This run uses the ASAP7 PDK with modified .lib files. The gates' delay, capacitance and power values were changed, so the results differ from those of the original ASAP7. The other PDK files (.lef, .gds, wire RC) are unchanged.

$ cat src/rtl/noc_router.sv
// 5-port wormhole mesh router with XY routing, round-robin output arbitration
// and ack/nack (void/stop) link flow control. Port index order: N, S, W, E, P.
package noc;
    typedef enum logic [0:0] {
        kFlowControlAckNack = 1'b0
    } flow_control_t;
endpackage

module noc_router #(
    parameter noc::flow_control_t flow_control = noc::kFlowControlAckNack,
    parameter int                 width        = 32,
    parameter int                 depth        = 5,
    parameter logic [4:0]         ports        = 5'b11111
) (
    input  logic             clk,
    input  logic             rst,
    input  logic [2:0]       CONST_localx,
    input  logic [2:0]       CONST_localy,
    input  logic [width-1:0] data_n_in,
    input  logic [width-1:0] data_s_in,
    input  logic [width-1:0] data_w_in,
    input  logic [width-1:0] data_e_in,
    input  logic [width-1:0] data_p_in,
    input  logic [4:0]       data_void_in,
    input  logic [4:0]       stop_in,
    output logic [width-1:0] data_n_out,
    output logic [width-1:0] data_s_out,
    output logic [width-1:0] data_w_out,
    output logic [width-1:0] data_e_out,
    output logic [width-1:0] data_p_out,
    output logic [4:0]       data_void_out,
    output logic [4:0]       stop_out
);

    localparam int               ptr_w      = (depth > 1) ? $clog2(depth) : 1;
    localparam int               cnt_w      = $clog2(depth + 1);
    localparam logic [ptr_w-1:0] last_ptr_c = ptr_w'(depth - 1);
    localparam logic [cnt_w-1:0] full_cnt_c = cnt_w'(depth);
    // A router configured with an unsupported link scheme refuses every flit.
    localparam logic             fc_ok_c    = (flow_control == noc::kFlowControlAckNack);

    // XY dimension-ordered route; returns output index N=0,S=1,W=2,E=3,P=4.
    function automatic logic [2:0] xy_route(input logic [width-1:0] flit,
                                            input logic [2:0] lx,
                                            input logic [2:0] ly);
        logic [2:0] dx;
        logic [2:0] dy;
        logic [2:0] res;
        dx = flit[23:21];
        dy = flit[20:18];
        if (dx > lx) begin
            res = 3'd3;
        end else if (dx < lx) begin
            res = 3'd2;
        end else if (dy < ly) begin
            res = 3'd0;
        end else if (dy > ly) begin
            res = 3'd1;
        end else begin
            res = 3'd4;
        end
        return res;
    endfunction

    logic [width-1:0] data_in_s [5];
    logic [width-1:0] mem_r [5][depth];
    logic [ptr_w-1:0] rd_ptr_r [5];
    logic [ptr_w-1:0] wr_ptr_r [5];
    logic [cnt_w-1:0] cnt_r [5];
    logic [cnt_w-1:0] cnt_next_s [5];
    logic [4:0]       stop_r;
    logic [4:0]       active_r;
    logic [4:0]       drop_r;
    logic [2:0]       route_r [5];
    logic [2:0]       rr_ptr_r [5];
    logic [width-1:0] out_data_r [5];
    logic [4:0]       out_valid_r;

    logic [width-1:0] front_s [5];
    logic [2:0]       head_route_s [5];
    logic [4:0]       nonempty_s;
    logic [4:0]       push_s;
    logic [4:0]       pop_s;
    logic [4:0]       discard_s;
    logic [4:0]       busy_s;
    logic [4:0]       can_send_s;
    logic [4:0]       move_s;
    logic [4:0]       grant_s;
    logic [4:0]       req_s [5];
    logic [2:0]       owner_s [5];
    logic [2:0]       win_s [5];
    logic [2:0]       src_s [5];

    assign data_in_s[0] = data_n_in;
    assign data_in_s[1] = data_s_in;
    assign data_in_s[2] = data_w_in;
    assign data_in_s[3] = data_e_in;
    assign data_in_s[4] = data_p_in;

    // Input side: FIFO front, route of a waiting head, and flits to throw away.
    always_comb begin
        for (int i = 0; i < 5; i++) begin
            front_s[i]      = mem_r[i][rd_ptr_r[i]];
            nonempty_s[i]   = (cnt_r[i] != '0);
            push_s[i]       = !data_void_in[i] && !stop_r[i];
            head_route_s[i] = xy_route(front_s[i], CONST_localx, CONST_localy);
            discard_s[i]    = nonempty_s[i] &&
                              (active_r[i] ? drop_r[i]
                                           : (!front_s[i][31] || !ports[head_route_s[i]]));
        end
    end

    // Output allocation: held wormhole grants first, otherwise round-robin among heads.
    always_comb begin
        int sum;
        int idx;
        busy_s  = '0;
        move_s  = '0;
        grant_s = '0;
        pop_s   = discard_s;
        for (int o = 0; o < 5; o++) begin
            owner_s[o]    = 3'd0;
            win_s[o]      = rr_ptr_r[o];
            src_s[o]      = 3'd0;
            req_s[o]      = '0;
            can_send_s[o] = ports[o] && (!out_valid_r[o] || !stop_in[o]);
        end
        for (int i = 0; i < 5; i++) begin
            if (active_r[i] && !drop_r[i]) begin
                busy_s[route_r[i]]  = 1'b1;
                owner_s[route_r[i]] = 3'(i);
            end else begin
                busy_s = busy_s;
            end
        end
        for (int o = 0; o < 5; o++) begin
            for (int i = 0; i < 5; i++) begin
                req_s[o][i] = !active_r[i] && nonempty_s[i] && front_s[i][31] &&
                              (head_route_s[i] == 3'(o)) && ports[o];
            end
            // Scan from farthest to nearest so the input closest to the pointer wins.
            for (int k = 4; k >= 0; k--) begin
                sum      = int'(rr_ptr_r[o]) + k;
                idx      = (sum >= 5) ? (sum - 5) : sum;
                win_s[o] = req_s[o][idx] ? 3'(idx) : win_s[o];
            end
            if (busy_s[o]) begin
                src_s[o]  = owner_s[o];
                move_s[o] = can_send_s[o] && nonempty_s[owner_s[o]];
            end else begin
                src_s[o]   = win_s[o];
                move_s[o]  = can_send_s[o] && (req_s[o] != 5'b00000);
                grant_s[o] = move_s[o];
            end
            pop_s[src_s[o]] = pop_s[src_s[o]] | move_s[o];
        end
    end

    // Next FIFO occupancy per input.
    always_comb begin
        for (int i = 0; i < 5; i++) begin
            case ({push_s[i], pop_s[i]})
                2'b10:   cnt_next_s[i] = cnt_r[i] + cnt_w'(1);
                2'b01:   cnt_next_s[i] = cnt_r[i] - cnt_w'(1);
                default: cnt_next_s[i] = cnt_r[i];
            endcase
        end
    end

    // FIFO pointers, occupancy and the registered nack to upstream.
    always_ff @(posedge clk or negedge rst) begin
        if (!rst) begin
            for (int i = 0; i < 5; i++) begin
                rd_ptr_r[i] <= '0;
                wr_ptr_r[i] <= '0;
                cnt_r[i]    <= '0;
            end
            stop_r <= 5'b11111;
        end else begin
            for (int i = 0; i < 5; i++) begin
                if (push_s[i]) begin
                    wr_ptr_r[i] <= (wr_ptr_r[i] == last_ptr_c) ? '0 : wr_ptr_r[i] + ptr_w'(1);
                end
                if (pop_s[i]) begin
                    rd_ptr_r[i] <= (rd_ptr_r[i] == last_ptr_c) ? '0 : rd_ptr_r[i] + ptr_w'(1);
                end
                cnt_r[i]  <= cnt_next_s[i];
                stop_r[i] <= !ports[i] || !fc_ok_c || (cnt_next_s[i] == full_cnt_c);
            end
        end
    end

    // FIFO storage; contents are meaningless whenever the occupancy says empty.
    always_ff @(posedge clk) begin
        for (int i = 0; i < 5; i++) begin
            if (push_s[i]) begin
                mem_r[i][wr_ptr_r[i]] <= data_in_s[i];
            end
        end
    end

    // Per-input packet state: a popped multi-flit head opens a packet, a tail closes it.
    always_ff @(posedge clk or negedge rst) begin
        if (!rst) begin
            active_r <= '0;
            drop_r   <= '0;
            for (int i = 0; i < 5; i++) begin
                route_r[i] <= 3'd0;
            end
        end else begin
            for (int i = 0; i < 5; i++) begin
                if (pop_s[i]) begin
                    if (active_r[i]) begin
                        if (front_s[i][30]) begin
                            active_r[i] <= 1'b0;
                            drop_r[i]   <= 1'b0;
                        end
                    end else if (front_s[i][31] && !front_s[i][30]) begin
                        active_r[i] <= 1'b1;
                        drop_r[i]   <= !ports[head_route_s[i]];
                        route_r[i]  <= head_route_s[i];
                    end
                end
            end
        end
    end

    // Round-robin pointers move just past each newly granted input.
    always_ff @(posedge clk or negedge rst) begin
        if (!rst) begin
            for (int o = 0; o < 5; o++) begin
                rr_ptr_r[o] <= 3'd0;
            end
        end else begin
            for (int o = 0; o < 5; o++) begin
                if (grant_s[o]) begin
                    rr_ptr_r[o] <= (src_s[o] == 3'd4) ? 3'd0 : src_s[o] + 3'd1;
                end
            end
        end
    end

    // Output registers: load when empty or when downstream accepted the held flit.
    always_ff @(posedge clk or negedge rst) begin
        if (!rst) begin
            out_valid_r <= '0;
            for (int o = 0; o < 5; o++) begin
                out_data_r[o] <= '0;
            end
        end else begin
            for (int o = 0; o < 5; o++) begin
                if (can_send_s[o]) begin
                    if (move_s[o]) begin
                        out_data_r[o]  <= front_s[src_s[o]];
                        out_valid_r[o] <= 1'b1;
                    end else begin
                        out_data_r[o]  <= '0;
                        out_valid_r[o] <= 1'b0;
                    end
                end
            end
        end
    end

    assign data_n_out    = out_data_r[0];
    assign data_s_out    = out_data_r[1];
    assign data_w_out    = out_data_r[2];
    assign data_e_out    = out_data_r[3];
    assign data_p_out    = out_data_r[4];
    assign data_void_out = ~out_valid_r;
    assign stop_out      = stop_r;

endmodule

$ cat config.mk
export PLATFORM = asap7
export DESIGN_NAME = noc_router
export DESIGN_NICKNAME = d
export VERILOG_FILES = /design/src/rtl/noc_router.sv
export SDC_FILE = /design/constraint.sdc
export NUM_CORES = 2
export LEC_CHECK = 0
export ABC_AREA = 1
export ABC_CLOCK_PERIOD_IN_PS = 900
export BC_NLDM_LIB_FILES = /design/modified/asap7sc7p5t_AO_RVT_FF_nldm_211120.lib /design/modified/asap7sc7p5t_INVBUF_RVT_FF_nldm_220122.lib /design/modified/asap7sc7p5t_OA_RVT_FF_nldm_211120.lib /design/modified/asap7sc7p5t_SIMPLE_RVT_FF_nldm_211120.lib /design/modified/asap7sc7p5t_SEQ_RVT_FF_nldm_220123.lib
export BUFFER_PORTS_ARGS = -buffer_cell BUFx2_ASAP7_75t_R
export CORE_MARGIN = 0.75
export CORE_UTILIZATION = 40
export CORNER = BC
export CTS_CLUSTER_DIAMETER = 30
export CTS_CLUSTER_SIZE = 8
export DETAILED_ROUTE_END_ITERATION = 6
export GPL_ROUTABILITY_DRIVEN = 0
export GPL_TIMING_DRIVEN = 0
export SLEW_MARGIN = 40
export SYNTH_ARGS = -nofsm -noshare
export SYNTH_HDL_FRONTEND = slang
export SYNTH_SLANG_ARGS = --single-unit
$ cat constraint.sdc
# times in ps, capacitances in fF
create_clock -name clk -period 900 [get_ports clk]
set_clock_uncertainty 10 [all_clocks]
set_input_delay 135 -clock clk [delete_from_list [all_inputs] [get_ports clk]]
set_output_delay 135 -clock clk [all_outputs]
set_load 0.5 [all_outputs]
$ cat asap7_excerpts/config.mk
# From asap7/config.mk (excerpt)
# A value set with ?= is a default, which the design's own settings replace.
export DONT_USE_CELLS          = *x1p*_ASAP7* *xp*_ASAP7*
export DONT_USE_CELLS          += SDF* ICG*
export MIN_ROUTING_LAYER       ?= M2
export MIN_CLK_ROUTING_LAYER   ?= M4
export MAX_ROUTING_LAYER       ?= M7
$ cat asap7_excerpts/tech.lef
# From asap7/lef/asap7_tech_1x_201209.lef (excerpt)
LAYER M1
  TYPE ROUTING ;
  DIRECTION VERTICAL ;
  PITCH 0.036 ;
  WIDTH 0.018 ;
END M1
LAYER M2
  TYPE ROUTING ;
  DIRECTION HORIZONTAL ;
  WIDTH 0.018 ;
  PITCH 0.045 0.036 ;
END M2
LAYER M3
  TYPE ROUTING ;
  DIRECTION VERTICAL ;
  PITCH 0.036 ;
  WIDTH 0.018 ;
END M3
LAYER M4
  TYPE ROUTING ;
  DIRECTION HORIZONTAL ;
  PITCH 0.048 ;
  WIDTH 0.024 ;
END M4
LAYER M5
  TYPE ROUTING ;
  DIRECTION VERTICAL ;
  PITCH 0.048 ;
  WIDTH 0.024 ;
END M5
LAYER M6
  TYPE ROUTING ;
  DIRECTION HORIZONTAL ;
  PITCH 0.064 ;
  WIDTH 0.032 ;
END M6
LAYER M7
  TYPE ROUTING ;
  DIRECTION VERTICAL ;
  PITCH 0.064 ;
  WIDTH 0.032 ;
  TYPE ROUTING ;
  DIRECTION VERTICAL ;
END M7
# From asap7/lef/asap7sc7p5t_28_R_1x_220121a.lef (excerpt)
SITE asap7sc7p5t
  CLASS CORE ;
  SIZE 0.054 BY 0.270 ;
END asap7sc7p5t
$ cat asap7_excerpts/setRC.tcl
# From asap7/setRC.tcl (excerpt)
# Resistance in kohm and capacitance in fF, per um of wire. Final timing uses extracted values instead.
set_layer_rc -layer M2 -resistance 4.62311E-02 -capacitance 1.84542E-01
set_layer_rc -layer M3 -resistance 3.63251E-02 -capacitance 1.53955E-01
set_layer_rc -layer M4 -resistance 2.03083E-02 -capacitance 1.89434E-01
set_layer_rc -layer M5 -resistance 1.93005E-02 -capacitance 1.71593E-01
set_layer_rc -layer M6 -resistance 1.18619E-02 -capacitance 1.76146E-01
set_layer_rc -layer M7 -resistance 1.25311E-02 -capacitance 1.47030E-01
set_wire_rc -signal -resistance 3.23151E-02 -capacitance 1.73323E-01
set_wire_rc -clock -resistance 5.13971E-02 -capacitance 1.44549E-01
$ cat asap7_excerpts/modified/cells.lib
/* modified .lib: these are not the original PDK's values */
/* Excerpt of the modified library that the flow read. Cells: for some kinds of gate, the type with
   the most instances after synthesis. It also covers part of the worst setup path after layout.
   Some of that path's arcs have their delay table, with only the index points near the path's slews
   and loads. Of an arc's conditions, only those that set its delay on the path are kept. The other
   tables are samples, cut to their first index points. Units and nominal conditions, the same in
   each file, are given once. Other cells, attributes and tables are omitted. */
/* /design/modified/asap7sc7p5t_AO_RVT_FF_nldm_211120.lib (modified) */
library (asap7sc7p5t_AO_RVT_FF_nldm_211120) {
  delay_model : table_lookup;
  capacitive_load_unit (1,ff);
  leakage_power_unit : "1pW";
  time_unit : "1ps";
  voltage_unit : "1V";
  input_threshold_pct_fall : 50;
  input_threshold_pct_rise : 50;
  nom_voltage : 0.77;
  output_threshold_pct_fall : 50;
  output_threshold_pct_rise : 50;
  slew_lower_threshold_pct_fall : 10;
  slew_lower_threshold_pct_rise : 10;
  slew_upper_threshold_pct_fall : 90;
  slew_upper_threshold_pct_rise : 90;
  lu_table_template (delay_template_7x7_x1) {
    variable_1 : input_net_transition;
    variable_2 : total_output_net_capacitance;
  }
  power_lut_template (power_template_7x7_x1) {
    variable_1 : input_transition_time;
    variable_2 : total_output_net_capacitance;
  }
  cell (AO21x1_ASAP7_75t_R) {
    area : 0.08748;
    leakage_power () {
      value : 50.0292;
    }
    pin (Y) {
      direction : output;
      function : "(A1 * A2) + (B)";
      internal_power () {
        related_pin : "B";
        when : "(!A1 * !A2)";
        rise_power (power_template_7x7_x1) {
          index_1 ("5, 10, 20");
          index_2 ("0.72, 1.44, 2.88");
          values ( \
            "0.112107, 0.117381, 0.121954", \
            "0.106724, 0.111064, 0.115798", \
            "0.103572, 0.107506, 0.112505" \
          );
        }
      }
    }
    pin (A1) {
      direction : input;
      capacitance : 0.564207;
    }
    pin (A2) {
      direction : input;
      capacitance : 0.577097;
    }
    pin (B) {
      direction : input;
      capacitance : 0.577361;
    }
  }
  cell (AOI21x1_ASAP7_75t_R) {
    area : 0.11664;
    pin (Y) {
      direction : output;
      function : "(!A1 * !B) + (!A2 * !B)";
      timing () {
        related_pin : "A2";
        timing_sense : negative_unate;
        timing_type : combinational;
        cell_rise (delay_template_7x7_x1) {
          index_1 ("5, 10, 20");
          index_2 ("0.72, 1.44, 2.88, 5.76, 11.52, 23.04");
          values ( \
            "4.16677, 5.19087, 7.22651, 11.2477, 19.2708, 35.3104", \
            "4.8265, 5.86454, 7.89844, 11.9178, 19.9761, 36.0018", \
            "5.82148, 7.02081, 9.21959, 13.2787, 21.3253, 37.3426" \
          );
        }
      }
    }
    pin (A1) {
      direction : input;
      capacitance : 1.12821;
    }
    pin (A2) {
      direction : input;
      capacitance : 0.991691;
    }
    pin (B) {
      direction : input;
      capacitance : 1.12987;
    }
  }
}
/* /design/modified/asap7sc7p5t_INVBUF_RVT_FF_nldm_220122.lib (modified) */
library (asap7sc7p5t_INVBUF_RVT_FF_nldm_211120) {
  lu_table_template (delay_template_7x7_x1) {
    variable_1 : input_net_transition;
    variable_2 : total_output_net_capacitance;
  }
  power_lut_template (power_template_7x7_x1) {
    variable_1 : input_transition_time;
    variable_2 : total_output_net_capacitance;
  }
  cell (BUFx2_ASAP7_75t_R) {
    area : 0.0729;
    leakage_power () {
      value : 68.7131;
    }
    pin (Y) {
      direction : output;
      function : "A";
      timing () {
        related_pin : "A";
        timing_sense : positive_unate;
        timing_type : combinational;
        cell_rise (delay_template_7x7_x1) {
          index_1 ("5, 10, 20");
          index_2 ("1.44, 2.88, 5.76");
          values ( \
            "8.08479, 9.54185, 12.1255", \
            "9.05625, 10.5096, 13.0949", \
            "10.7779, 12.2221, 14.8008" \
          );
        }
      }
    }
    pin (A) {
      direction : input;
      capacitance : 0.698221;
    }
  }
  cell (INVx1_ASAP7_75t_R) {
    area : 0.04374;
    leakage_power () {
      value : 17.2866;
    }
    pin (Y) {
      direction : output;
      function : "!A";
      timing () {
        related_pin : "A";
        timing_sense : negative_unate;
        timing_type : combinational;
        cell_rise (delay_template_7x7_x1) {
          index_1 ("20, 40, 80");
          index_2 ("0.72, 1.44");
          values ( \
            "7.47025, 9.93696", \
            "9.96104, 13.2321", \
            "13.3884, 17.8796" \
          );
        }
      }
      internal_power () {
        related_pin : "A";
        rise_power (power_template_7x7_x1) {
          index_1 ("5, 10");
          index_2 ("0.72, 1.44");
          values ( \
            "0.249782, 0.257253", \
            "0.240498, 0.244994" \
          );
        }
      }
    }
    pin (A) {
      direction : input;
      capacitance : 0.752088;
    }
  }
}
/* /design/modified/asap7sc7p5t_OA_RVT_FF_nldm_211120.lib (modified) */
library (asap7sc7p5t_OA_RVT_FF_nldm_211120) {
  lu_table_template (delay_template_7x7_x1) {
    variable_1 : input_net_transition;
    variable_2 : total_output_net_capacitance;
  }
  cell (OA21x2_ASAP7_75t_R) {
    area : 0.10206;
    leakage_power () {
      value : 110.105;
    }
    pin (Y) {
      direction : output;
      function : "(A1 * B) + (A2 * B)";
    }
    pin (A1) {
      direction : input;
      capacitance : 0.711111;
    }
    pin (A2) {
      direction : input;
      capacitance : 0.745763;
    }
    pin (B) {
      direction : input;
      capacitance : 0.731769;
    }
  }
  cell (OAI21x1_ASAP7_75t_R) {
    area : 0.11664;
    pin (Y) {
      direction : output;
      function : "(!A1 * !A2) + (!B)";
      timing () {
        related_pin : "B";
        timing_sense : negative_unate;
        timing_type : combinational;
        when : "(!A1 * A2)";
        cell_fall (delay_template_7x7_x1) {
          index_1 ("5, 10, 20");
          index_2 ("5.76, 11.52");
          values ( \
            "9.02756, 15.2403", \
            "9.80851, 16.0246", \
            "11.4411, 17.6321" \
          );
        }
      }
    }
    pin (A1) {
      direction : input;
      capacitance : 1.42509;
    }
    pin (A2) {
      direction : input;
      capacitance : 1.24076;
    }
    pin (B) {
      direction : input;
      capacitance : 1.58572;
    }
  }
}
/* /design/modified/asap7sc7p5t_SIMPLE_RVT_FF_nldm_211120.lib (modified) */
library (asap7sc7p5t_SIMPLE_RVT_FF_nldm_250407) {
  lu_table_template (delay_template_7x7) {
    variable_1 : input_net_transition;
    variable_2 : total_output_net_capacitance;
  }
  cell (AND2x2_ASAP7_75t_R) {
    area : 0.08748;
    pin (Y) {
      direction : output;
      function : "(A * B)";
      timing () {
        related_pin : "A";
        timing_sense : positive_unate;
        timing_type : combinational;
        cell_rise (delay_template_7x7) {
          index_1 ("5, 10, 20, 40");
          index_2 ("2.88, 5.76, 11.52");
          values ( \
            "9.6152, 12.0401, 16.4682", \
            "10.1618, 12.5835, 17.0187", \
            "11.1472, 13.576, 18.0174", \
            "12.5816, 15.0535, 19.5464" \
          );
        }
      }
    }
    pin (A) {
      direction : input;
      capacitance : 0.480698;
    }
    pin (B) {
      direction : input;
      capacitance : 0.490459;
    }
  }
  cell (AND3x1_ASAP7_75t_R) {
    area : 0.08748;
    cell_leakage_power : 42.5583;
    leakage_power () {
      value : 42.5583;
    }
    pin (Y) {
      direction : output;
      function : "(A * B * C)";
    }
    pin (A) {
      direction : input;
      capacitance : 0.555324;
    }
    pin (B) {
      direction : input;
      capacitance : 0.52058;
    }
    pin (C) {
      direction : input;
      capacitance : 0.548604;
    }
  }
  cell (MAJx2_ASAP7_75t_R) {
    area : 0.13122;
    cell_leakage_power : 78.106;
    leakage_power () {
      value : 78.106;
    }
    pin (Y) {
      direction : output;
      function : "(A * B) + (A * C) + (B * C)";
      timing () {
        related_pin : "C";
        timing_sense : positive_unate;
        timing_type : combinational;
        when : "(A * !B)";
        cell_rise (delay_template_7x7) {
          index_1 ("10, 20, 40");
          index_2 ("1.44, 2.88, 5.76");
          values ( \
            "9.48922, 10.8343, 13.1328", \
            "10.4893, 11.8363, 14.1336", \
            "12.0092, 13.3829, 15.7125" \
          );
        }
      }
    }
    pin (A) {
      direction : input;
      capacitance : 0.765703;
    }
    pin (B) {
      direction : input;
      capacitance : 1.45081;
    }
    pin (C) {
      direction : input;
      capacitance : 1.24939;
    }
  }
  cell (NAND2x1_ASAP7_75t_R) {
    area : 0.08748;
    cell_leakage_power : 39.4323;
    leakage_power () {
      value : 39.4323;
    }
    pin (Y) {
      direction : output;
      function : "(!A) + (!B)";
      timing () {
        related_pin : "B";
        timing_sense : negative_unate;
        timing_type : combinational;
        cell_rise (delay_template_7x7) {
          index_1 ("20, 40");
          index_2 ("0.72, 1.44, 2.88");
          values ( \
            "6.32911, 8.0892, 10.8768", \
            "8.39771, 10.7037, 14.3633" \
          );
        }
      }
    }
    pin (A) {
      direction : input;
      capacitance : 1.21925;
    }
    pin (B) {
      direction : input;
      capacitance : 1.22102;
    }
  }
  cell (NOR2x1_ASAP7_75t_R) {
    area : 0.08748;
    cell_leakage_power : 44.9554;
    leakage_power () {
      value : 44.9554;
    }
    pin (Y) {
      direction : output;
      function : "(!A * !B)";
      timing () {
        related_pin : "B";
        timing_sense : negative_unate;
        timing_type : combinational;
        cell_rise (delay_template_7x7) {
          index_1 ("5, 10");
          index_2 ("1.44, 2.88");
          values ( \
            "5.07864, 7.50086", \
            "6.03526, 8.47725" \
          );
        }
      }
    }
    pin (A) {
      direction : input;
      capacitance : 1.22017;
    }
    pin (B) {
      direction : input;
      capacitance : 1.23669;
    }
  }
  cell (OR4x1_ASAP7_75t_R) {
    area : 0.10206;
    cell_leakage_power : 53.9492;
    leakage_power () {
      value : 53.9492;
    }
    pin (Y) {
      direction : output;
      function : "(A) + (B) + (C) + (D)";
      timing () {
        related_pin : "A";
        timing_sense : positive_unate;
        timing_type : combinational;
        cell_fall (delay_template_7x7) {
          index_1 ("5, 10, 20");
          index_2 ("1.44, 2.88, 5.76");
          values ( \
            "12.5331, 14.9348, 18.9739", \
            "13.0702, 15.4666, 19.5054", \
            "14.4425, 16.8364, 20.8785" \
          );
        }
      }
    }
    pin (A) {
      direction : input;
      capacitance : 0.597806;
    }
    pin (B) {
      direction : input;
      capacitance : 0.558417;
    }
    pin (C) {
      direction : input;
      capacitance : 0.557224;
    }
    pin (D) {
      direction : input;
      capacitance : 0.573703;
    }
  }
  cell (TIEHIx1_ASAP7_75t_R) {
    area : 0.04374;
    cell_leakage_power : 0.665931;
    leakage_power () {
      value : 0.665931;
    }
    pin (H) {
      direction : output;
      function : "1";
    }
  }
  cell (XOR2x2_ASAP7_75t_R) {
    area : 0.16038;
    cell_leakage_power : 88.3232;
    leakage_power () {
      value : 88.3232;
    }
    pin (Y) {
      direction : output;
      function : "(A * !B) + (!A * B)";
      timing () {
        related_pin : "A";
        timing_sense : non_unate;
        timing_type : combinational;
        cell_rise (delay_template_7x7) {
          index_1 ("5, 10");
          index_2 ("1.44, 2.88");
          values ( \
            "18.7767, 20.8782", \
            "19.9694, 22.0742" \
          );
        }
      }
    }
    pin (A) {
      direction : input;
      capacitance : 0.796661;
    }
    pin (B) {
      direction : input;
      capacitance : 0.865392;
    }
  }
}
/* /design/modified/asap7sc7p5t_SEQ_RVT_FF_nldm_220123.lib (modified) */
library (asap7sc7p5t_SEQ_RVT_FF_nldm_220123) {
  lu_table_template (delay_template_7x7) {
    variable_1 : input_net_transition;
    variable_2 : total_output_net_capacitance;
  }
  power_lut_template (passive_power_template_7x1) {
    variable_1 : input_transition_time;
  }
  cell (DFFASRHQNx1_ASAP7_75t_R) {
    area : 0.37908;
    pin (QN) {
      direction : output;
      function : "IQN";
      timing () {
        related_pin : "CLK";
        timing_sense : non_unate;
        timing_type : rising_edge;
        cell_rise (delay_template_7x7) {
          index_1 ("5, 10");
          index_2 ("2.88, 5.76, 11.52, 23.04");
          values ( \
            "37.9704, 45.9064, 59.406, 84.6486", \
            "39.2234, 47.1577, 60.6877, 85.8761" \
          );
        }
      }
    }
    pin (CLK) {
      direction : input;
      capacitance : 0.488057;
    }
    pin (D) {
      direction : input;
      capacitance : 0.604726;
    }
    pin (RESETN) {
      direction : input;
      capacitance : 0.778822;
    }
    pin (SETN) {
      direction : input;
      capacitance : 1.12953;
    }
    ff (IQN,IQNN) {
      clear : "!SETN";
      clocked_on : "CLK";
      next_state : "!D";
      preset : "!RESETN";
    }
  }
  cell (DFFHQNx1_ASAP7_75t_R) {
    area : 0.2916;
    leakage_power () {
      value : 87.4048;
    }
    pin (QN) {
      direction : output;
      function : "IQN";
    }
    pin (CLK) {
      direction : input;
      capacitance : 0.50635;
      internal_power () {
        when : "(!D * !QN)";
        fall_power (passive_power_template_7x1) {
          index_1 ("5, 10");
          values ( \
            "1.11681, 1.10779" \
          );
        }
      }
    }
    pin (D) {
      direction : input;
      capacitance : 0.602709;
    }
    ff (IQN,IQNN) {
      clocked_on : "CLK";
      next_state : "!D";
    }
  }
}
Results with the modified .lib:
After elaboration in Yosys (flattened, before gate mapping)
Memories as Yosys holds them, arrays and structs flattened.
Index checks and enable logic that the tools add are counted.
Word-level totals
  output and inout port bits: 170
  memory bits (read-only): 40
  word-level logic and storage cells: 859
  input bits: 178
  register bits after elaboration: 255
  memories: 6
  bits in writable memories: 800
Cells by class
  reduce and logical (&&, ||, !) cells: 169
  bitwise logic cells: 43
  add/sub/neg operators: 70
  muxes and demuxes: 342
  magnitude comparators: 128
  eq/ne operators: 55
Memory list
  mem_r: words 5, bits a word 160, read ports 5, clocked after Yosys merged registers in 0, wr ports 5, line 66  | logic [width-1:0] mem_r [5][depth];
  (no name shown): words 8, bits a word 1, read ports 1, clocked after Yosys merged registers in 0, wr ports 0, line 220  | drop_r[i] <= !ports[head_route_s[i]];
  (no name shown): words 8, bits a word 1, read ports 1, clocked after Yosys merged registers in 0, wr ports 0, line 220
  (no name shown): words 8, bits a word 1, read ports 1, clocked after Yosys merged registers in 0, wr ports 0, line 220
  (no name shown): words 8, bits a word 1, read ports 1, clocked after Yosys merged registers in 0, wr ports 0, line 220
  (no name shown): words 8, bits a word 1, read ports 1, clocked after Yosys merged registers in 0, wr ports 0, line 220
Operators by type and width (number)
  32-bit 2-to-1 mux: 55
  32-bit binary-select mux with 3-bit select: 10
  32-bit by 5-bit < comparator with 1-bit output, second input constant: 25
  160-bit 2-to-1 mux: 5
  32-bit demux with 3-bit select: 5
  3-bit 2-to-1 mux: 69
  1-bit 2-to-1 mux: 130
  1-bit binary-select mux with 3-bit select: 35
  4-bit by 3-bit subtractor with 5-bit output, second input constant: 20
  1-bit logical AND: 84
  4-bit by 3-bit >= comparator with 1-bit output, second input constant: 20
  3-bit by 4-bit < comparator with 1-bit output, second input constant: 20
  4-bit >= comparator, second input constant: 19
  3-bit NOT with 4-bit output: 19
  3-bit == test, second input constant: 25
  3-bit by 1-bit adder with 3-bit output, second input constant: 20
  1-bit zero test: 45
  15-bit 2-to-1 mux: 3
  3-bit by 2-bit adder with 4-bit output, second input constant: 10
  3-bit demux with 3-bit select: 4
  4-bit by 1-bit < comparator with 1-bit output, second input constant: 9
  1-bit demux with 3-bit select: 10
  3-bit by 2-bit == test with 1-bit output, second input constant: 10
  3-bit by 1-bit >= comparator with 1-bit output, second input constant: 10
  other kinds (29): 145

Logic depth before layout (Yosys ltp)
  depth after elaboration: 44
  mapped depth: 48
  depth with buffers taken out: 48

Worst setup path after synthesis
OpenSTA, ideal clock, no wires.
  kind: input to register
  start: in CONST_localy[2]
  end: reg cnt_r[13] in the netlist's numbering
  buffers on the path: 1
  stages: 42
  setup time: 11.9 ps
  data arrival time: 478.6 ps
  data required time: 878.1 ps
  path slack: 399.5 ps
  cells stage by stage: BUFx2 > INVx1 > NOR2x1 > INVx1 > NAND2x1 > NOR2x1 > AOI21x1 > AND2x2 > NAND2x1 > OAI21x1 > NOR2x1 > AOI21x1 > OAI21x1 > AOI21x1 > NAND2x2 > INVx3 > NAND2x1 > AOI21x1 > (+6 left out) > OAI21x1 > NOR2x1 > AOI21x1 > AND2x2 > AOI21x1 > AOI21x1 > AOI21x1 > OAI21x1 > AOI21x1 > NOR2x2 > NAND2x1 > AOI21x1 > INVx2 > AOI21x1 > NOR2x2 > XOR2x1 > AND2x2 > OAI21x1
Between the ends
  word-level cells in the longest chain between the ends: 39
  elaborated cells on any way between the ends: 278
  classes of those cells: order compare (20); eq/ne (22); mux (166); bitwise (5); reduce/logical (60); memory (5)
RTL lines
  from (decl): line 18  | input logic [2:0] CONST_localy,
  3-bit greater-than comparator: line 57  | end else if (dy > ly) begin
  3-bit 2-to-1 mux: line 57
  3-bit 2-to-1 mux: line 55  | end else if (dy < ly) begin
  3-bit 2-to-1 mux: line 53  | end else if (dx < lx) begin
  3-bit 2-to-1 mux: line 51  | if (dx > lx) begin
  3-bit zero test: line 139  | (head_route_s[i] == 3'(o)) && ports[o];
  1-bit logical AND: line 138  | req_s[o][i] = !active_r[i] && nonempty_s[i] && front_s[i][31] &&
  1-bit binary-select mux with 3-bit select: line 145  | win_s[o] = req_s[o][idx] ? 3'(idx) : win_s[o];
  (+23 left out)
  1-bit bitwise OR: line 155  | pop_s[src_s[o]] = pop_s[src_s[o]] | move_s[o];
  5-bit bitwise mux: line 155
  1-bit binary-select mux with 3-bit select: line 155
  1-bit 2-to-1 mux (implied by the code): line 155
  1-bit bitwise OR: line 155
  5-bit bitwise mux *: line 155
  2-bit by 1-bit == test with 1-bit output / 2-bit == test (equally long branches): line 162  | case ({push_s[i], pop_s[i]})
  3-bit one-hot mux with 2 select lines *: line 162
  to (signal, indexed assignment): line 187  | cnt_r[i] <= cnt_next_s[i];
  to (decl): line 69  | logic [cnt_w-1:0] cnt_r [5];
Every way passes the cells marked *; elsewhere a longest branch is shown, timed or not. The select of a mux whose other input is x is not followed.
A chain may end at the register's enable or synchronous reset.

Use of the excerpt's cells after synthesis
Instances and area
  INVx1: number 1405, total area 61.455 sq um
  AO21x1: number 1096, total area 95.878 sq um
  DFFHQNx1: number 800, total area 233.280 sq um
  AND3x1: number 554, total area 48.464 sq um
  NOR2x1: number 546, total area 47.764 sq um
  NAND2x1: number 460, total area 40.241 sq um
  BUFx2: number 410, total area 29.889 sq um
  DFFASRHQNx1: number 250, total area 94.770 sq um
  AOI21x1: number 201, total area 23.445 sq um
  OA21x2: number 185, total area 18.881 sq um
  AND2x2: number 159, total area 13.909 sq um
  OAI21x1: number 152, total area 17.729 sq um
  OR4x1: number 33, total area 3.368 sq um
  MAJx2: number 5, total area 0.656 sq um
  XOR2x2: number 4, total area 0.642 sq um
  TIEHIx1: number 1, total area 0.044 sq um
  types not in the excerpt (34): number 1040, total area 136.352 sq um
  all cells: number 7301, total area 866.766 sq um

Cell delays on the worst setup path of the routed design
With extracted wires. A load is pins plus wire; the timer also models wire resistance, so a delay can differ from the table's value at that load.
Start of the path
  kind: register to register
  launch clock arrival: 83.2 ps
Arc by arc
  DFFASRHQNx1: arc CLK->QN, edge in and out rise->rise, wire delay to the input 0.0 ps, input transition 5.7 ps, output load 6.38 fF, arc delay 47.3 ps, arrival at the output 130.5 ps
  INVx3: arc A->Y, edge in and out rise->fall, wire delay to the input 0.6 ps, input transition 39.8 ps, output load 10.71 fF, arc delay 16.6 ps, arrival at the output 147.8 ps
  NAND2x1: arc B->Y, edge in and out fall->rise, wire delay to the input 2.2 ps, input transition 26.5 ps, output load 1.09 fF, arc delay 8.0 ps, arrival at the output 158.0 ps
  AOI21x1: arc A2->Y, edge in and out rise->fall, wire delay to the input 0.1 ps, input transition 8.8 ps, output load 1.32 fF, arc delay 4.4 ps, arrival at the output 162.5 ps
  OAI21x1: arc A2->Y, edge in and out fall->rise, wire delay to the input 0.1 ps, input transition 7.7 ps, output load 7.32 fF, arc delay 11.6 ps, arrival at the output 174.1 ps
  NAND2x1: arc B->Y, edge in and out rise->fall, wire delay to the input 4.4 ps, input transition 30.7 ps, output load 2.56 fF, arc delay 9.2 ps, arrival at the output 187.7 ps
  INVx2: arc A->Y, edge in and out fall->rise, wire delay to the input 0.1 ps, input transition 12.4 ps, output load 6.12 fF, arc delay 11.2 ps, arrival at the output 199.1 ps
  MAJx2: arc C->Y, edge in and out rise->rise, wire delay to the input 0.3 ps, input transition 18.6 ps, output load 1.65 fF, arc delay 10.5 ps, arrival at the output 209.8 ps
  OAI21x1: arc B->Y, edge in and out rise->fall, wire delay to the input 0.1 ps, input transition 5.3 ps, output load 7.37 fF, arc delay 10.2 ps, arrival at the output 220.1 ps
  INVx1: arc A->Y, edge in and out fall->rise, wire delay to the input 1.5 ps, input transition 21.5 ps, output load 1.12 fF, arc delay 9.1 ps, arrival at the output 230.7 ps
  AND2x2: arc A->Y, edge in and out rise->rise, wire delay to the input 0.0 ps, input transition 10.7 ps, output load 3.88 fF, arc delay 10.9 ps, arrival at the output 241.7 ps
  AO21x1: arc A1->Y, edge in and out rise->rise, wire delay to the input 0.4 ps, input transition 9.2 ps, output load 0.72 fF, arc delay 7.2 ps, arrival at the output 249.3 ps
  (+18 left out)
  AOI21x1: arc A1->Y, edge in and out rise->fall, wire delay to the input 0.1 ps, input transition 7.4 ps, output load 5.78 fF, arc delay 9.1 ps, arrival at the output 477.3 ps
  OAI21x1: arc A2->Y, edge in and out fall->rise, wire delay to the input 0.7 ps, input transition 17.3 ps, output load 3.38 fF, arc delay 9.2 ps, arrival at the output 487.2 ps
  AOI21x1: arc A2->Y, edge in and out rise->fall, wire delay to the input 0.7 ps, input transition 16.5 ps, output load 1.45 fF, arc delay 5.2 ps, arrival at the output 493.0 ps
  NOR2x1: arc B->Y, edge in and out fall->rise, wire delay to the input 0.2 ps, input transition 7.4 ps, output load 2.56 fF, arc delay 7.4 ps, arrival at the output 500.6 ps
  NAND2x1: arc B->Y, edge in and out rise->fall, wire delay to the input 0.1 ps, input transition 11.8 ps, output load 1.09 fF, arc delay 4.7 ps, arrival at the output 505.4 ps
  AOI21x1: arc A2->Y, edge in and out fall->rise, wire delay to the input 0.1 ps, input transition 5.8 ps, output load 2.72 fF, arc delay 7.1 ps, arrival at the output 512.6 ps
  INVx2: arc A->Y, edge in and out rise->fall, wire delay to the input 0.2 ps, input transition 12.7 ps, output load 2.75 fF, arc delay 6.7 ps, arrival at the output 519.5 ps
  AOI21x1: arc A2->Y, edge in and out fall->rise, wire delay to the input 0.4 ps, input transition 8.8 ps, output load 14.75 fF, arc delay 21.5 ps, arrival at the output 541.4 ps
  INVx2: arc A->Y, edge in and out rise->fall, wire delay to the input 6.6 ps, input transition 56.5 ps, output load 3.51 fF, arc delay 13.0 ps, arrival at the output 561.0 ps
  OR4x1: arc A->Y, edge in and out fall->fall, wire delay to the input 0.2 ps, input transition 18.0 ps, output load 2.37 fF, arc delay 15.6 ps, arrival at the output 576.8 ps
  AO21x1: arc A1->Y, edge in and out fall->fall, wire delay to the input 0.2 ps, input transition 9.8 ps, output load 2.51 fF, arc delay 11.3 ps, arrival at the output 588.3 ps
  NAND2x1: arc A->Y, edge in and out fall->rise, wire delay to the input 0.1 ps, input transition 8.9 ps, output load 0.71 fF, arc delay 5.7 ps, arrival at the output 594.1 ps
End of the path
  data arrival time: 594.1 ps
  data required time: 941.0 ps
  path slack: 346.9 ps

Results with the modified .lib:
==> impl_metrics.json <==
{
  "status": "finished, final reports clean",
  "ios": 348,
  "drt-initial-drc-count": 2174,
  "seqCellArea_um2": 328,
  "avgSynthCellArea_um2": 0.119,
  "coreArea_mm2": 0.00216,
  "end_kind": "register",
  "synth-xor-area-share_pct": 0.133,
  "cp.required_ps": 941,
  "cpMostUsedCell": "AOI21x1",
  "grt_remaining_overflow": 0,
  "regToRegSetupSlack_ps": 347,
  "cts_buffers": 149,
  "final_hold_viol_count": 0,
  "synth_top_flop_cell": "DFFHQNx1",
  "fp.dieH_um": 48.1,
  "layout_common_cells": "1,405 x INVx1, 1,096 x AO21x1, 804 x BUFx2, 800 x DFFHQNx1, 554 x AND3x1",
  "synth-simple-area-share_pct": 20.2,
  "clk_latency_ps": 90,
  "antenna_cells": 0,
  "grt_use_total_pct": 15.3,
  "synth_warnings": 2,
  "syn-cell-area_um2": 867,
  "drt-m2-wl_um": 10400,
  "synth_fa_ha_area_share_pct": 0.0992,
  "chipWidth_um": 48.1,
  "rsz0062_at_grt": "no",
  "n_fill_cell": 11200,
  "vias": 73800,
  "max_freq_mhz": 1810,
  "drive_gt1_share_pct": 18.6,
  "seq_area_frac_synth_pct": 37.8,
  "nets": 8225,
  "period_needed_ps": 553,
  "area_delta_synth_final_pct": 14.3,
  "die_area_mm2": 0.00231,
  "maxSlewViolCount": 0,
  "slew_headroom_pct": 20.2,
  "cp_max_fo": 10,
  "synth_comb_area_leader": "compound AO/OA/AOI/OAI gates",
  "maxCapViolCount": 0,
  "worstMarginPinSlew_ps": 255,
  "critical-path-slowest-cell": "DFFASRHQNx1",
  "drcViolationCount": 0,
  "syn_inst": 7301,
  "initial_core_util_pct": 40.1,
  "yosysUniqueCellTypes": 50,
  "grt_pass1_wl_um": 41900,
  "clock_sinks": 1050,
  "path_clk_slew_ps": 6,
  "crit_type": "register to register",
  "worstPathArrival_ps": 594,
  "grt_pass1_vias": 62800,
  "hold_path.class": "register to register",
  "drtPass1Iterations": 5,
  "htree_num_levels": 4,
  "setup_viol": 0,
  "synth_compound_area_share_pct": 30.5,
  "ys_seq_elements": 1050,
  "cts_resized": 0,
  "period_share_pct": 61.5,
  "final_common_cell": "INVx1",
  "avgRoutedWirePerCell_um": 3.59,
  "ant_nets": 0,
  "wl_m3_um": 13900,
  "slowest_delay_ps": 47,
  "wl_m4_um": 4590,
  "grt_max_degree": 76,
  "multi_input_area_um2": 441,
  "cts_max_path_buffers": 3,
  "ctsHoldBuffers": 0,
  "async_flop_share_pct": 23.8,
  "highest_layer": "M7",
  "rows": 172,
  "tritoncts": "built",
  "vias_per_cell": 8.64,
  "cp-start-kind": "register",
  "root_buffer": "BUFx16f",
  "dp_hpwl_um": 24000,
  "routed_wl_um": 30600,
  "cts_setup_buffers": 0,
  "port_buffers": 341,
  "tns_ps": 0
}
final timing paths:
path                         startpoint        endpoint  cells after the start
setup / recovery           rd_ptr_r[12]       cnt_r[11]                     41
hold / removal                 cnt_r[8]  out_valid_r[2]                      4
setup reg to reg           rd_ptr_r[12]       cnt_r[11]                     41
hold reg to reg                cnt_r[8]  out_valid_r[2]                      4
max in group asynchronous           rst     stop_out[2]                      4
min in group asynchronous           rst     wr_ptr_r[9]                      1
per-stage QoR:
stage / std cells / utilization, % / hold slack, ps / worst slack (ps) / instance area (um2)
detailed placement: 8326 / 42.4 / 19.2 / 313 / 916
floorplan: 7550 / - / 18.1 / 399 / 878
CTS: 8545 / 45.9 / 16.1 / 376 / 991
finish: 8545 / 45.9 / 17.6 / 347 / 991
global route: 8545 / 45.9 / 20.1 / 345 / 991
global placement: 8322 / 42.4 / 19.0 / 313 / 915
critical path, delay by kind of cell, from the launching register on:
family	cells	cell delay, ps
adders and majority gates	1	11
and+or+nand+nor	12	105
buffers and inverters	9	135
AOI/OAI and AO/OA	19	172
DFF	1	47
layer usage:
layer | GRT usage (%) | vias up
M7 | 0.233 | -
M6 | 0.213 | 16
M5 | 4.93 | 47
M4 | 6.67 | 1051
M3 | 29.5 | 6615
M2 | 33.9 | 40300
M1 | - | 25700
synthesized netlist by cell type (2+ instances only):
cell type | number | share of area, %
INVx1 | 1405 | 7.1
AO21x1 | 1096 | 11
DFFHQNx1 | 800 | 27
AND3x1 | 554 | 5.6
NOR2x1 | 546 | 5.5
NAND2x1 | 460 | 4.6
BUFx2 | 410 | 3.4
AO22x1 | 272 | 4.1
DFFASRHQNx1 | 250 | 11
AOI21x1 | 201 | 2.7
OA21x2 | 185 | 2.2
AO221x1 | 178 | 3.0
AND2x2 | 159 | 1.6
OAI21x1 | 152 | 2.0
AO32x1 | 151 | 2.0
AOI22x1 | 84 | 1.4
OAI22x1 | 43 | 0.72
AND5x1 | 41 | 0.55
OA211x2 | 35 | 0.47
OR2x2 | 33 | 0.33
OR4x1 | 33 | 0.39
AOI211x1 | 30 | 0.61
NAND3x1 | 25 | 0.46
INVx2 | 19 | 0.13
NAND2x2 | 15 | 0.25
BUFx6f | 14 | 0.24
NOR2x2 | 12 | 0.20
OR5x1 | 12 | 0.16
AND2x4 | 11 | 0.19
BUFx3 | 11 | 0.11
AND4x1 | 9 | 0.11
BUFx4f | 8 | 0.11
OR3x1 | 8 | 0.081
INVx3 | 6 | 0.050
MAJx2 | 5 | 0.076
OA22x2 | 4 | 0.067
XOR2x2 | 4 | 0.074
NOR3x1 | 3 | 0.056
AO21x2 | 2 | 0.024
BUFx5 | 2 | 0.027
INVx4 | 2 | 0.020
INVx5 | 2 | 0.024
XOR2x1 | 2 | 0.040
layout make-up:
type                       count  area share, %
tie                          250           1.10
buffer                       445           3.44
tap                          431           1.27
timing repair buffer         345           2.65
inverter                    1434           6.40
sequential                  1050           33.1
clock buffer                 206           7.08
multi-input combinational   4371           44.5
clock inverter                13          0.430
cell families after synthesis:
group | count (synthesis)
adder cells (fa/ha/maj) | 6
XOR/XNOR | 7
buffers and inverters | 1879
other | 1
AO/OA/AOI/OAI | 2435
flip-flops | 1050
AND/OR/NAND/NOR | 1923
flip-flops by register name (all words and copies together) (netlist names):
signal / count
active_r: 5
cnt_r: 15
data_e_out: 32
data_n_out: 32
data_p_out: 32
data_s_out: 32
data_w_out: 32
mem_r: 800
out_valid_r: 5
rd_ptr_r: 15
route_r: 15
rr_ptr_r: 15
stop_out: 5
wr_ptr_r: 15
Power is not shown: default switching activity piles up to over one toggle a cycle in this logic, so the estimate is an artifact.
